[src/rtl/datapath_sequencer.sv]
// Instruction sequencer for a two-ALU register-file datapath.
// Accepts one instruction at a time in IDLE and drives registered control outputs.
module datapath_sequencer #(
    parameter int unsigned CNT_W = 8
) (
    input  logic             CLK,
    input  logic             RST,
    input  logic             instr_valid,
    output logic             instr_ready,
    input  logic [19:0]      instr_in,
    output logic             IE,
    output logic [3:0]       WAA,
    output logic [3:0]       WAB,
    output logic [3:0]       RAA,
    output logic [3:0]       RAB,
    output logic             WEA,
    output logic             WEB,
    output logic             REA,
    output logic             REB,
    output logic [3:0]       S_ALU1,
    output logic [3:0]       S_ALU2,
    output logic             OE,
    output logic             done,
    output logic             err,
    output logic [CNT_W-1:0] retired
);

    localparam int unsigned INSTR_W = 20;
    localparam int unsigned FLD_W   = 4;

    localparam logic [FLD_W-1:0] OP_NOP  = 4'd0;
    localparam logic [FLD_W-1:0] OP_LOAD = 4'd1;
    localparam logic [FLD_W-1:0] OP_ALU1 = 4'd2;
    localparam logic [FLD_W-1:0] OP_ALU2 = 4'd3;
    localparam logic [FLD_W-1:0] OP_OUT  = 4'd4;

    typedef enum logic [2:0] {
        IDLE  = 3'd0,
        READ  = 3'd1,
        EXEC  = 3'd2,
        WRITE = 3'd3,
        DONE  = 3'd4
    } state_t;

    state_t               state_q, state_d;
    logic [INSTR_W-1:0]   instr_q, instr_d;
    logic                 instr_ready_q, instr_ready_d;
    logic                 ie_q, ie_d;
    logic [FLD_W-1:0]     waa_q, waa_d;
    logic [FLD_W-1:0]     wab_q, wab_d;
    logic [FLD_W-1:0]     raa_q, raa_d;
    logic [FLD_W-1:0]     rab_q, rab_d;
    logic                 wea_q, wea_d;
    logic                 web_q, web_d;
    logic                 rea_q, rea_d;
    logic                 reb_q, reb_d;
    logic [FLD_W-1:0]     s_alu1_q, s_alu1_d;
    logic [FLD_W-1:0]     s_alu2_q, s_alu2_d;
    logic                 oe_q, oe_d;
    logic                 done_q, done_d;
    logic                 err_q, err_d;
    logic [CNT_W-1:0]     retired_q, retired_d;

    logic                 hs;
    logic [FLD_W-1:0]     op, func, rd, rs1, rs2;

    // State and registered outputs; reset has priority over any handshake
    always_ff @(posedge CLK) begin
        if (RST) begin
            state_q       <= IDLE;
            instr_q       <= '0;
            instr_ready_q <= 1'b0;
            ie_q          <= 1'b0;
            waa_q         <= '0;
            wab_q         <= '0;
            raa_q         <= '0;
            rab_q         <= '0;
            wea_q         <= 1'b0;
            web_q         <= 1'b0;
            rea_q         <= 1'b0;
            reb_q         <= 1'b0;
            s_alu1_q      <= '0;
            s_alu2_q      <= '0;
            oe_q          <= 1'b0;
            done_q        <= 1'b0;
            err_q         <= 1'b0;
            retired_q     <= '0;
        end else begin
            state_q       <= state_d;
            instr_q       <= instr_d;
            instr_ready_q <= instr_ready_d;
            ie_q          <= ie_d;
            waa_q         <= waa_d;
            wab_q         <= wab_d;
            raa_q         <= raa_d;
            rab_q         <= rab_d;
            wea_q         <= wea_d;
            web_q         <= web_d;
            rea_q         <= rea_d;
            reb_q         <= reb_d;
            s_alu1_q      <= s_alu1_d;
            s_alu2_q      <= s_alu2_d;
            oe_q          <= oe_d;
            done_q        <= done_d;
            err_q         <= err_d;
            retired_q     <= retired_d;
        end
    end

    // Next state, then outputs decoded from the state being entered
    always_comb begin
        state_d       = state_q;
        instr_d       = instr_q;
        instr_ready_d = 1'b0;
        ie_d          = 1'b0;
        waa_d         = waa_q;
        wab_d         = wab_q;
        raa_d         = raa_q;
        rab_d         = rab_q;
        wea_d         = 1'b0;
        web_d         = 1'b0;
        rea_d         = 1'b0;
        reb_d         = 1'b0;
        s_alu1_d      = s_alu1_q;
        s_alu2_d      = s_alu2_q;
        oe_d          = 1'b0;
        done_d        = 1'b0;
        err_d         = err_q;
        retired_d     = retired_q;

        hs = instr_ready_q & instr_valid;
        if (hs) begin
            instr_d = instr_in;
        end
        op   = instr_d[19:16];
        func = instr_d[15:12];
        rd   = instr_d[11:8];
        rs1  = instr_d[7:4];
        rs2  = instr_d[3:0];

        unique case (state_q)
            IDLE: begin
                if (hs) begin
                    unique case (op)
                        OP_NOP:                  state_d = DONE;
                        OP_LOAD:                 state_d = WRITE;
                        OP_ALU1, OP_ALU2, OP_OUT: state_d = READ;
                        default: begin
                            state_d = DONE;
                            err_d   = 1'b1;
                        end
                    endcase
                end
            end
            READ:    state_d = EXEC;
            EXEC:    state_d = WRITE;
            WRITE:   state_d = DONE;
            DONE:    state_d = IDLE;
            default: state_d = IDLE;
        endcase

        unique case (state_d)
            IDLE: instr_ready_d = 1'b1;
            READ: begin
                rea_d = 1'b1;
                reb_d = 1'b1;
                raa_d = rs1;
                rab_d = rs2;
                if (op == OP_ALU1) begin
                    s_alu1_d = func;
                end
                if (op == OP_ALU2) begin
                    s_alu2_d = func;
                end
            end
            EXEC: begin
                rea_d = 1'b1;
                reb_d = 1'b1;
            end
            WRITE: begin
                unique case (op)
                    OP_LOAD: begin
                        ie_d  = 1'b1;
                        wab_d = rd;
                        web_d = 1'b1;
                    end
                    OP_ALU1: begin
                        waa_d = rd;
                        wea_d = 1'b1;
                        rea_d = 1'b1;
                        reb_d = 1'b1;
                    end
                    OP_ALU2: begin
                        wab_d = rd;
                        web_d = 1'b1;
                        rea_d = 1'b1;
                        reb_d = 1'b1;
                    end
                    OP_OUT:  oe_d = 1'b1;
                    default: ;
                endcase
            end
            DONE: begin
                done_d    = 1'b1;
                retired_d = retired_q + CNT_W'(1);
            end
            default: ;
        endcase
    end

    assign instr_ready = instr_ready_q;
    assign IE          = ie_q;
    assign WAA         = waa_q;
    assign WAB         = wab_q;
    assign RAA         = raa_q;
    assign RAB         = rab_q;
    assign WEA         = wea_q;
    assign WEB         = web_q;
    assign REA         = rea_q;
    assign REB         = reb_q;
    assign S_ALU1      = s_alu1_q;
    assign S_ALU2      = s_alu2_q;
    assign OE          = oe_q;
    assign done        = done_q;
    assign err         = err_q;
    assign retired     = retired_q;

endmodule

[config.mk]
export PLATFORM = ihp-sg13g2
export DESIGN_NAME = datapath_sequencer
export DESIGN_NICKNAME = d
export VERILOG_FILES = /design/src/rtl/datapath_sequencer.sv
export SDC_FILE = /design/constraint.sdc
export NUM_CORES = 1
export LEC_CHECK = 0
export ABC_AREA = 0
export BUFFER_PORTS_ARGS = -buffer_cell sg13g2_buf_2
export CAP_MARGIN = 25
export CORE_MARGIN = 20
export CORE_UTILIZATION = 30
export DETAILED_ROUTE_END_ITERATION = 6
export GPL_TIMING_DRIVEN = 0
export PLACE_DENSITY = 0.54
export SYNTH_ARGS = -nofsm -noshare
export SYNTH_HDL_FRONTEND = slang
export SYNTH_SLANG_ARGS = --single-unit
[constraint.sdc]
create_clock -name CLK -period 3.7 [get_ports CLK]
set_input_delay 0.74 -clock CLK [delete_from_list [all_inputs] [get_ports CLK]]
set_output_delay 0.74 -clock CLK [all_outputs]
set_load 0.01 [all_outputs]
After elaboration in Yosys (flattened, before gate mapping)
Index checks and enable logic that the tools add are counted.
{"block": "totals", "in_bits": 23, "wordCells": 58, "out_inout_bits": 41, "regBits": 63}
{"block": "op_classes", "addsub": 1, "eq_ne": 11, "reduce_logical": 14, "n_bitwise": 3, "muxes": 12}
{"cell": "20-bit two-way mux", "count": 1}
{"cell": "3-bit by 2-bit equality test with 1-bit output (second input constant)", "count": 4}
{"cell": "3-bit one-hot mux with 4 select lines", "count": 1}
{"cell": "8-bit by 1-bit adder with 8-bit output (second input constant)", "count": 1}
{"cell": "4-bit by 2-bit equality test with 1-bit output (second input constant)", "count": 2}
{"cell": "2-bit AND reduction", "count": 4}
{"cell": "2-bit OR reduction", "count": 4}
{"cell": "1-bit two-way mux", "count": 7}
{"cell": "3-bit by 1-bit equality test with 1-bit output (second input constant)", "count": 2}
{"cell": "3-bit logical NOT", "count": 2}
{"cell": "3-bit one-hot mux with 2 select lines", "count": 1}
{"cell": "5-bit OR reduction", "count": 1}
{"cell": "4-bit by 1-bit equality test with 1-bit output (second input constant)", "count": 1}
{"cell": "4-bit by 3-bit equality test with 1-bit output (second input constant)", "count": 1}
{"cell": "4-bit logical NOT", "count": 1}
{"cell": "3-bit equality test (second input constant)", "count": 1}
{"cell": "3-bit two-way mux", "count": 1}
{"cell": "3-bit AND reduction", "count": 1}
{"cell": "3-bit OR reduction", "count": 1}
{"cell": "1-bit NOT", "count": 2}
{"cell": "1-bit one-hot mux with 2 select lines", "count": 1}
{"cell": "1-bit AND", "count": 1}

Logic depth before layout (Yosys ltp)
Gate-level depths: netlist of run 1.
{"block": "logic_depth", "word_depth": 10, "depth_mapped": 8, "ltp_nobuf": 6}

Worst setup path after synthesis of run 1
OpenSTA, ideal clock, no wires.
{"block": "synth_timing", "kind": "input-to-reg", "from": "input instr_valid", "to": "register s_alu1_q[0], in the netlist S_ALU1[0]", "n_path_buf": 2, "setup_time_ns": 0.122, "path_slack_ns": 1.759, "arrival_ns": 1.819, "cell_stages": 8, "required_time_ns": 3.578, "cell_sequence": "and2_1 > buf_4 > mux2_1 > and3_1 > or4_1 > buf_8 > nor3_2 > mux2_1"}
{"block": "synth_via", "elab_chain_cells": 9, "elab_cells_between_ends": 12, "classes_between": "eq/ne (5); mux (4); bitwise (1); reduce/logical (2)"}
{"item": "start, declared", "line_no": "8", "text": "input logic instr_valid,"}
{"item": "1-bit AND *", "line_no": "131", "text": "hs = instr_ready_q & instr_valid;"}
{"item": "20-bit two-way mux", "line_no": "132", "text": "if (hs) begin"}
{"item": "4-bit by 2-bit equality test with 1-bit output (tied with other cells)", "line_no": "144, 169"}
{"item": "3-bit OR reduction"}
{"item": "3-bit one-hot mux with 2 select lines", "line_no": "144", "text": "unique case (op)"}
{"item": "3-bit two-way mux", "line_no": "143", "text": "if (hs) begin"}
{"item": "3-bit one-hot mux with 4 select lines", "line_no": "141", "text": "unique case (state_q)"}
{"item": "3-bit by 1-bit equality test with 1-bit output", "line_no": "162", "text": "unique case (state_d)"}
{"item": "2-bit AND reduction (no source line)"}
{"item": "end signal, assigned", "line_no": "101", "text": "s_alu1_q <= s_alu1_d;"}
{"item": "end, declared", "line_no": "57", "text": "logic [FLD_W-1:0] s_alu1_q, s_alu1_d;"}
Mark *: on every way between the ends. The rest lies on a longest branch, timed or not.
A chain may end at the register's enable or synchronous reset.

Worst setup path in the final report of run 1
{"block": "layout_timing", "from": "input instr_valid", "to": "register s_alu1_q[3], in the netlist S_ALU1[3]"}
The elaborated chain is that of the path after synthesis.

==> impl_metrics.json, run 1 <==
{
  "tap_cells": 0,
  "gr-max-usage-layer": "Metal2",
  "grt_pass1_vias": 2387,
  "fmax_mhz": 446.6,
  "worst_slew_pin_slew_ns": 0.3765,
  "clk_latency_ns": 0.33,
  "syn-cell-area_um2": 5204,
  "cts_sinks": 62,
  "synth_cells": 274,
  "wirelength_mm": 10.14,
  "drv_fanout": 1,
  "place_congestion": 0.4888,
  "cap_viol_max_count": 0,
  "cts_buffer_depth": 2,
  "worst_ep_required_time_ns": 3.90,
  "critPathKind": "in2reg",
  "grt_start_max_net_pins": 17,
  "dieArea_um2": 29480,
  "htree_num_levels": 4,
  "worstSetupStartpointType": "input pin",
  "cpPeakStageDelay_ns": 0.26,
  "dp_hpwl_mm": 7.984,
  "fp.dieW_um": 171.7,
  "yosys_warnings": 1,
  "cp-end-kind": "register",
  "core_area_um2": 16900,
  "violations": "max-fanout violations",
  "grt_pass1_wl_mm": 15.85,
  "die_h_um": 171.7,
  "avgSynthCellArea_um2": 18.99,
  "postCtsSetupRepairBufs": 0,
  "drt_pass1_iterations": 4,
  "drc": 0,
  "power_density_nw_per_um2": 237.0,
  "drive_above_1_share_pct": 21.91,
  "vias": 2159,
  "multi_input_area_um2": 1967,
  "grtUsagemetal4_pct": 0,
  "outcome": "finished with violations",
  "hold_class": "reg2reg",
  "antenna_found_initial": 0,
  "start_util_pct": 30.79,
  "avgViaCountPerCell": 5.033,
  "cp_data_arrival_time_ns": 2.44,
  "cts_tree": "built",
  "root_buffer": "buf_4",
  "regArea_um2": 3037,
  "wl_per_cell_um": 23.63,
  "setup_violations": 0,
  "holdBufCountCts": 0,
  "yosysSeqAreaShare_pct": 58.37,
  "nets": 452,
  "path_clk_slew_ns": 0.03,
  "post_cts_resized": 0,
  "synth-seq-cells": 62,
  "crit_fanout": 8,
  "skew_ns": 0.005919,
  "ys_types": 31,
  "irDropWorstVdd_mv": 2.391,
  "p_leak_nw": 662.5,
  "grt-ovfl-total": 0,
  "fillers": 1085,
  "whs_ns": 0.2947,
  "slowest_stage": "mux2_1",
  "drv_slew": 0,
  "ant_nets": 0,
  "port_buffers": 62,
  "use_metal3_pct": 8.352,
  "syn2layout_area_growth_pct": 28.87,
  "finalCritPeriodShare_pct": 60.52,
  "grt.total_usage_pct": 5.032,
  "finalCriticalPeriod_ns": 2.239,
  "globalRoutemetal2Util_pct": 12.20,
  "num_antenna_cells": 0,
  "num_rows": 34,
  "io_pins": 64,
  "maxSlewHeadroom_pct": 84.98,
  "drt_iter0_markers": 48,
  "finalSetupTns_ns": 0,
  "path_cells": "buf_2 > nand2_2 > buf_8 > buf_1 > mux2_1 > and3_1 > or4_1 > buf_8 > buf_1 > nor3_2 > mux2_1",
  "finalHoldViolCount": 0,
  "rsz0062_at_grt": "false",
  "total_power_mw": 1.589,
  "cts-buffers-inserted": 17
}
==> layout by cell type, fill, tap and decap left out, drive strengths merged <==
cell	instances
nand3	2
buf	107
nand4	1
nor4	3
nand3b	1
a22oi	1
and2	3
nor3	15
or4	1
mux4	1
dlygate4sd2	1
or2	3
tiehi	62
dfrbpq	62
and3	2
or3	5
nor2b	34
a21oi	22
o21ai	9
nor2	23
mux2	26
xor2	1
nand2	34
nand2b	3
inv	7
==> final timing paths <==
check	endpoint	start	depth (start not counted)	slack, ns
max	S_ALU1[3]	instr_valid	11	1.46
min	err	err	2	0.29
max reg2reg	S_ALU1[3]	instr_ready	10	1.74
min reg2reg	err	err	2	0.29
==> cell families (layout without fill, tap and decap cells) <==
kind of cell	after synthesis	in the layout	share of synthesized area, %
simple gates	130	130	21.83
flops	62	62	58.37
compound gates	32	32	5.613
mux	27	27	10.08
buf+inv	21	115	3.696
other cells	1	62	0.1395
xor+xnor	1	1	0.2789
==> where the power goes <==
part	internal [mW]	switching [mW]	total, mW
sequential	0.942	0.00914	0.951
clock	0.326	0.186	0.513
combinational	0.0550	0.0703	0.125
total	1.32	0.266	1.59
==> synthesized netlist by cell type, drive strengths merged <==
| master | n | share of area, % |
|---|---|---|
| o21ai | 9 | 1.6 |
| a21oi | 22 | 3.8 |
| xor2 | 1 | 0.28 |
| nor2b | 34 | 5.9 |
| nor3 | 15 | 2.9 |
| nor4 | 3 | 0.63 |
| dfrbpq | 62 | 58 |
| inv | 5 | 0.52 |
| nand2 | 34 | 4.8 |
| nor2 | 23 | 3.2 |
| nand2b | 3 | 0.52 |
| or2 | 3 | 0.52 |
| nand4 | 1 | 0.21 |
| or3 | 5 | 1.2 |
| mux2 | 26 | 9.3 |
| a22oi | 1 | 0.21 |
| mux4 | 1 | 0.73 |
| and2 | 3 | 0.52 |
| buf | 15 | 2.9 |
| and3 | 2 | 0.49 |
| nand3 | 2 | 0.35 |
| tiehi | 1 | 0.14 |
| nand3b | 1 | 0.24 |
| dlygate4sd2 | 1 | 0.28 |
| or4 | 1 | 0.28 |
==> critical path, delay by kind of cell <==
family	cells	cell delay (ns)
muxes	2	0.48
buffers and inverters	5	0.62
and+or+nand+nor	4	0.59
==> flip-flops by register name (all words and copies together) (netlist names), 2 cells and up <==
| register | count |
|---|---|
| WAB | 4 |
| state_q | 2 |
| instr_q | 20 |
| S_ALU1 | 4 |
| S_ALU2 | 4 |
| retired | 8 |
| RAA | 4 |
| WAA | 4 |
| RAB | 4 |
==> layout make-up <==
class	count	share of cell area, %
Timing Repair Buffer	75	9.794
Inverter	5	0.4058
Buffer	16	2.462
Tie cell	62	6.710
Clock buffer	17	5.844
Multi-Input combinational cell	190	29.33
Clock inverter	2	0.1623
Sequential cell	62	45.29
==> routing by layer <==
metal,vias to the layer above,wire [µm]
Metal5,-,0
Metal4,0,16
Metal3,6,4565
Metal2,935,5554
Metal1,1218,-
==> per-stage QoR <==
stage	cells	utilization [%]	cell area, µm²	setup WS (ns)
finish	429	39.67	6706	1.461
global route	429	39.67	6706	1.337
CTS	429	39.67	6706	1.432
detailed placement	410	37.29	6303	1.088
global placement	397	36.73	6209	1.519
floorplan	335	-	5646	1.759
Note: power is estimated with default switching activity, not from simulation.
==> run 2: changes to the inputs <==
PLACE_DENSITY = 0.56   (was 0.54)
clock period = 2 ns   (was 3.7 ns; I/O delays follow)
==> run 2 against run 1 <==
  * The flow still finishes with violations (max-fanout violations)
  * Clock power up 86%
  * Cell area up 0.73%
  * Hold slack worse by 0.060 ns
  * Setup slack worse by 1.3 ns
  * Global-route usage about the same
  * Critical path type is now reg2reg
  * Highest routed layer unchanged
==> impl_metrics.json, run 2 (synthesized netlist as in run 1, its figures left out) <==
{
  "outcome": "finished with violations",
  "violations": "max-fanout violations",
  "grt_start_max_net_pins": 17,
  "mostFrequentLayoutCells": "buf_2 (64), dfrbpq_1 (62), tiehi (62)",
  "multi_input_area_um2": 1967,
  "finalCritPeriodShare_pct": 91.19,
  "switchingPower_mw": 0.4956,
  "path_clk_slew_ns": 0.03,
  "wl_per_cell_um": 24.01,
  "worstSetupStartpointType": "register",
  "reg2reg_depth": 10,
  "cp-end-kind": "register",
  "die_h_um": 171.7,
  "cts_tree": "built",
  "switching_share_pct": 16.83,
  "io_pins": 64,
  "drv_slew": 0,
  "root_buffer": "buf_4",
  "clockPowerShare_pct": 32.4,
  "finalCriticalPeriod_ns": 1.824,
  "syn2layout_area_growth_pct": 29.81,
  "finalHoldViolCount": 0,
  "cts_sinks": 62,
  "regArea_um2": 3037,
  "skew_ns": 0.003599,
  "ant_nets": 0,
  "drt_iter0_markers": 71,
  "core_area_um2": 16900,
  "dp_hpwl_mm": 8.099,
  "cap_viol_max_count": 0,
  "antenna_found_initial": 0,
  "dieArea_um2": 29480,
  "whs_endpoint": "instr_q[12]",
  "fp.dieW_um": 171.7,
  "min_path_cells": 2,
  "p_leak_nw": 663.4,
  "largest_register": "instr_q",
  "cts_buffer_depth": 2,
  "nets": 454,
  "drt_pass1_iterations": 4,
  "clk_latency_ns": 0.33,
  "reg2reg_slack_ns": 0.18,
  "fillers": 1091,
  "critPathKind": "reg2reg",
  "instances_no_fill": 431,
  "port_buffers": 62,
  "htree_num_levels": 4,
  "fmax_mhz": 548.3,
  "maxSlewHeadroom_pct": 86.16,
  "hold_class": "in2reg",
  "grt_pass1_wl_mm": 15.56,
  "reg2reg_to": "S_ALU2[3]",
  "rsz0062_at_grt": "false",
  "setup_violations": 0,
  "holdBufCountCts": 0,
  "num_rows": 34,
  "cp_data_arrival_time_ns": 2.03,
  "r2r-start": "instr_ready",
  "final_core_util_pct": 39.96,
  "irDropWorstVdd_mv": 4.120,
  "num_antenna_cells": 0,
  "worst_ep_required_time_ns": 2.21,
  "drive_above_1_share_pct": 22.51,
  "crit_fanout": 8,
  "drv_fanout": 1,
  "power_density_nw_per_um2": 435.9,
  "total_power_mw": 2.945,
  "wirelength_mm": 10.35,
  "vias": 2111,
  "grt.total_usage_pct": 5.015,
  "comb_power_share_pct": 7.9,
  "dp_cells": 410,
  "p_int_mw": 2.448,
  "worstHoldStart": "RST",
  "grt-ovfl-total": 0,
  "cts-buffers-inserted": 17,
  "drc": 0,
  "grt_pass1_vias": 2294,
  "largest_reg_flops": 20,
  "mostFrequentLayoutCell": "buf_2",
  "start_util_pct": 30.79,
  "avgViaCountPerCell": 4.898,
  "worst_slew_pin_slew_ns": 0.3470,
  "tap_cells": 0,
  "place_congestion": 0.4970,
  "seq_power_share_pct": 59.7
}
==> run 2: what timing repair did <==
item,CTS,global route
setup endpoints to repair,8,8
setup buffers,2,0
gates resized for setup,0,1
pin swaps,2,0
==> run 2: how the worst max path moves through the flow <==
stage	depth (start not counted)	endpoint	slack (ns)	from
after CTS	10	S_ALU2[3]	0.05	instr_ready
after floorplan	8	S_ALU1[0]	0.40	instr_valid
after detailed placement	10	S_ALU1[1]	-0.29	instr_valid
after global placement	9	S_ALU2[3]	0.15	instr_valid
final	10	S_ALU2[3]	0.18	instr_ready
after global routing	10	S_ALU2[3]	0.06	instr_ready
==> run 2: final cells by class <==
cell class	count	area share, %
Sequential cell	62	44.96
Multi-Input combinational cell	190	29.12
Timing Repair Buffer	77	10.45
Tie cell	62	6.661
Clock buffer	17	5.802
Buffer	16	2.444
Inverter	5	0.4029
Clock inverter	2	0.1612
==> run 2: critical path, cell delays in order (launching register included) <==
cell and delay [ns]:
dfrbpq_1 0.19, nand2_2 0.06, buf_8 0.08, buf_1 0.19
mux4_1 0.32, or4_1 0.24, buf_8 0.09, buf_2 0.15
nor3_2 0.14, buf_8 0.11, mux2_1 0.15
==> run 2: per-layer routing <==
metal,GRT usage (%),part of all wire [%],wire length [µm],up-vias
Metal3,8.028,44,4594,2
Metal5,0,0,0,-
Metal4,0,0.11,11,0
Metal2,12.54,55,5742,888
Metal1,-,-,-,1221
==> run 2: stage by stage <==
stage	hold slack [ns]	setup TNS, ns	setup WS, ns	instance area [µm²]
final	0.2343	0	0.1762	6755
after global routing	0.2276	0	0.05752	6755
after CTS	0.2281	0	0.05427	6753
after detailed placement	0.2901	-2.289	-0.2911	6303
after global placement	0.2898	0	0.1540	6209
after floorplan	0.2788	0	0.3987	5646
==> run 2: power by group through the flow <==
stage          Sequential, mW  Clock, mW  Combinational, mW
4_1_cts                  1.76      0.988              0.237
5_1_grt                  1.76       1.04              0.262
2_1_floorplan            1.78          0              0.149
3_5_place_dp             1.78          0              0.235
6_report                 1.76      0.954              0.232
3_3_place_gp             1.77          0              0.223
==> run 3: changes to the inputs <==
CORE_UTILIZATION = 49   (was 30)
PLACE_DENSITY = 0.82   (was 0.56)
==> run 3 against run 2 <==
  * Critical path depth did not move
  * Critical path type unchanged
  * Sequential power hardly changed
  * The run still ends with max-fanout violations unresolved
  * Largest cell class unchanged
  * Clock-buffer cell count did not move
  * Utilization grew 27 points
  * Clock skew fell by 0.00099 ns
==> impl_metrics.json, run 3 (synthesized netlist as in run 1, its figures left out) <==
{
  "outcome": "finished with violations",
  "violations": "max-fanout violations",
  "r2r-start": "instr_ready",
  "cts_buffer_depth": 2,
  "cts_tree": "built",
  "cap_viol_max_count": 0,
  "wl_per_cell_um": 22.52,
  "dieArea_um2": 20460,
  "cpPeakStageDelay_ns": 0.31,
  "whs_endpoint": "instr_q[12]",
  "grt_start_max_net_pins": 17,
  "die_h_um": 143.1,
  "grt_pass1_wl_mm": 14.95,
  "skew_ns": 0.002609,
  "drt_iter0_markers": 102,
  "metal4WireLength_um": 42,
  "port_buffers": 62,
  "tap_cells": 0,
  "cts_sinks": 62,
  "drv_slew": 0,
  "nets": 454,
  "fmax_mhz": 530.0,
  "top_layer": "Metal4",
  "worstHoldStart": "RST",
  "drv_fanout": 1,
  "cp-end-kind": "register",
  "rsz0062_at_grt": "false",
  "avgViaCountPerCell": 5.016,
  "post_cts_resized": 0,
  "p_leak_nw": 244.0,
  "power_density_nw_per_um2": 434.9,
  "fp.dieW_um": 143.1,
  "htree_num_levels": 4,
  "core_area_um2": 10100,
  "worst_ep_required_time_ns": 2.21,
  "worstSetupStartpointType": "register",
  "drt_pass1_iterations": 4,
  "syn2layout_area_growth_pct": 29.78,
  "critPathKind": "reg2reg",
  "ant_nets": 0,
  "finalHoldViolCount": 0,
  "final_core_util_pct": 66.89,
  "setup_ws_ns": 0.1133,
  "vias": 2162,
  "cp_top_family": "buffers and inverters",
  "path_clk_slew_ns": 0.03,
  "mostFrequentLayoutCells": "buf_2 (63), dfrbpq_1 (62), tiehi (62)",
  "hold_class": "in2reg",
  "grt-ovfl-total": 0,
  "io_pins": 64,
  "antenna_found_initial": 0,
  "clk_latency_ns": 0.33,
  "num_rows": 26,
  "finalCritPeriodShare_pct": 94.34,
  "grt_pass1_vias": 2254,
  "largest_reg_flops": 20,
  "num_antenna_cells": 0,
  "dp_hpwl_mm": 7.620,
  "start_util_pct": 51.55,
  "grt.total_usage_pct": 6.851,
  "wirelength_mm": 9.705,
  "worst_slew_pin_slew_ns": 0.3231,
  "reg2reg_slack_ns": 0.11,
  "timing.critical_path.mode_cell": "buf_8",
  "largest_register": "instr_q",
  "root_buffer": "buf_4",
  "reg2reg_to": "S_ALU1[3]",
  "drive_above_1_share_pct": 22.27,
  "cp_data_arrival_time_ns": 2.10,
  "reg2reg_depth": 10,
  "setup_violations": 0,
  "irDropWorstVdd_mv": 4.240,
  "place_ws_ns": -0.2414,
  "place_congestion": 0.5008,
  "cts-buffers-inserted": 17,
  "min_path_cells": 2,
  "drc": 0,
  "wl_metal2_mm": 5.568,
  "path_cells": "nand2_2 > buf_8 > buf_1 > mux4_1 > or4_1 > buf_8 > buf_1 > nor3_2 > buf_8 > mux2_1",
  "wl_metal3_mm": 4.094,
  "slowest_stage": "mux4_1",
  "crit_fanout": 8,
  "mostFrequentLayoutCell": "buf_2",
  "crit_buf_inv": 5,
  "maxSlewHeadroom_pct": 87.12,
  "finalCriticalPeriod_ns": 1.887
}
==> run 3: routing by layer <==
layer   track usage (%)  vias to the layer above
Metal4                0                        0
Metal3            10.44                       10
Metal1                -                     1226
Metal5                0                        -
Metal2            17.85                      926
==> run 3: worst max path at each step <==
stage	from	to	slack, ns	cells past startpoint
3_3_place_gp	instr_valid	S_ALU1[2]	0.19	9
4_1_cts	instr_ready	S_ALU1[3]	0.03	10
6_report	instr_ready	S_ALU1[3]	0.11	10
2_1_floorplan	instr_valid	S_ALU1[0]	0.40	8
3_5_place_dp	instr_valid	S_ALU2[3]	-0.24	10
5_1_grt	instr_ready	S_ALU2[2]	0.008	11
==> run 3: report_power, final <==
part	internal (mW)	switching (mW)	total, mW
clock network	0.604	0.340	0.945
logic	0.102	0.131	0.233
registers	1.74	0.0173	1.76
total	2.45	0.488	2.94
==> run 3: metrics by stage <==
stage / instance area [µm²] / cells / TNS [ns] / power [mW] / hold slack [ns]
after floorplan: 5646 / 335 / 0 / 1.925 / 0.2788
after global routing: 6753 / 431 / 0 / 3.037 / 0.2072
after global placement: 6209 / 397 / 0 / 1.989 / 0.2749
after CTS: 6706 / 429 / 0 / 2.954 / 0.2193
final: 6753 / 431 / 0 / 2.937 / 0.2265
after detailed placement: 6303 / 410 / -1.893 / 2.006 / 0.2965
==> run 3: timing repair <==
| item | CTS | global route |
|---|---|---|
| endpoints found under the setup margin | 0 | 8 |
| hold buffers | 0 | 0 |
| setup buffers | 0 | 2 |
==> run 3: area by class of cell <==
class,instances,area [µm²]
Buffer,16,165.1
Fill cell,531,3342
Inverter,5,27.22
Sequential cell,62,3037
Clock inverter,2,10.89
Timing Repair Buffer,77,704.0
Multi-Input combinational cell,190,1967
Tie cell,62,450.0
Clock buffer,17,391.9
==> run 3: worst reg2reg max path, stage by stage, from the launching register on <==
cell and delay (ns):
dfrbpq_1 0.20, nand2_2 0.06, buf_8 0.08, buf_1 0.18
mux4_1 0.31, or4_1 0.24, buf_8 0.09, buf_1 0.20
nor3_2 0.14, buf_8 0.12, mux2_1 0.16
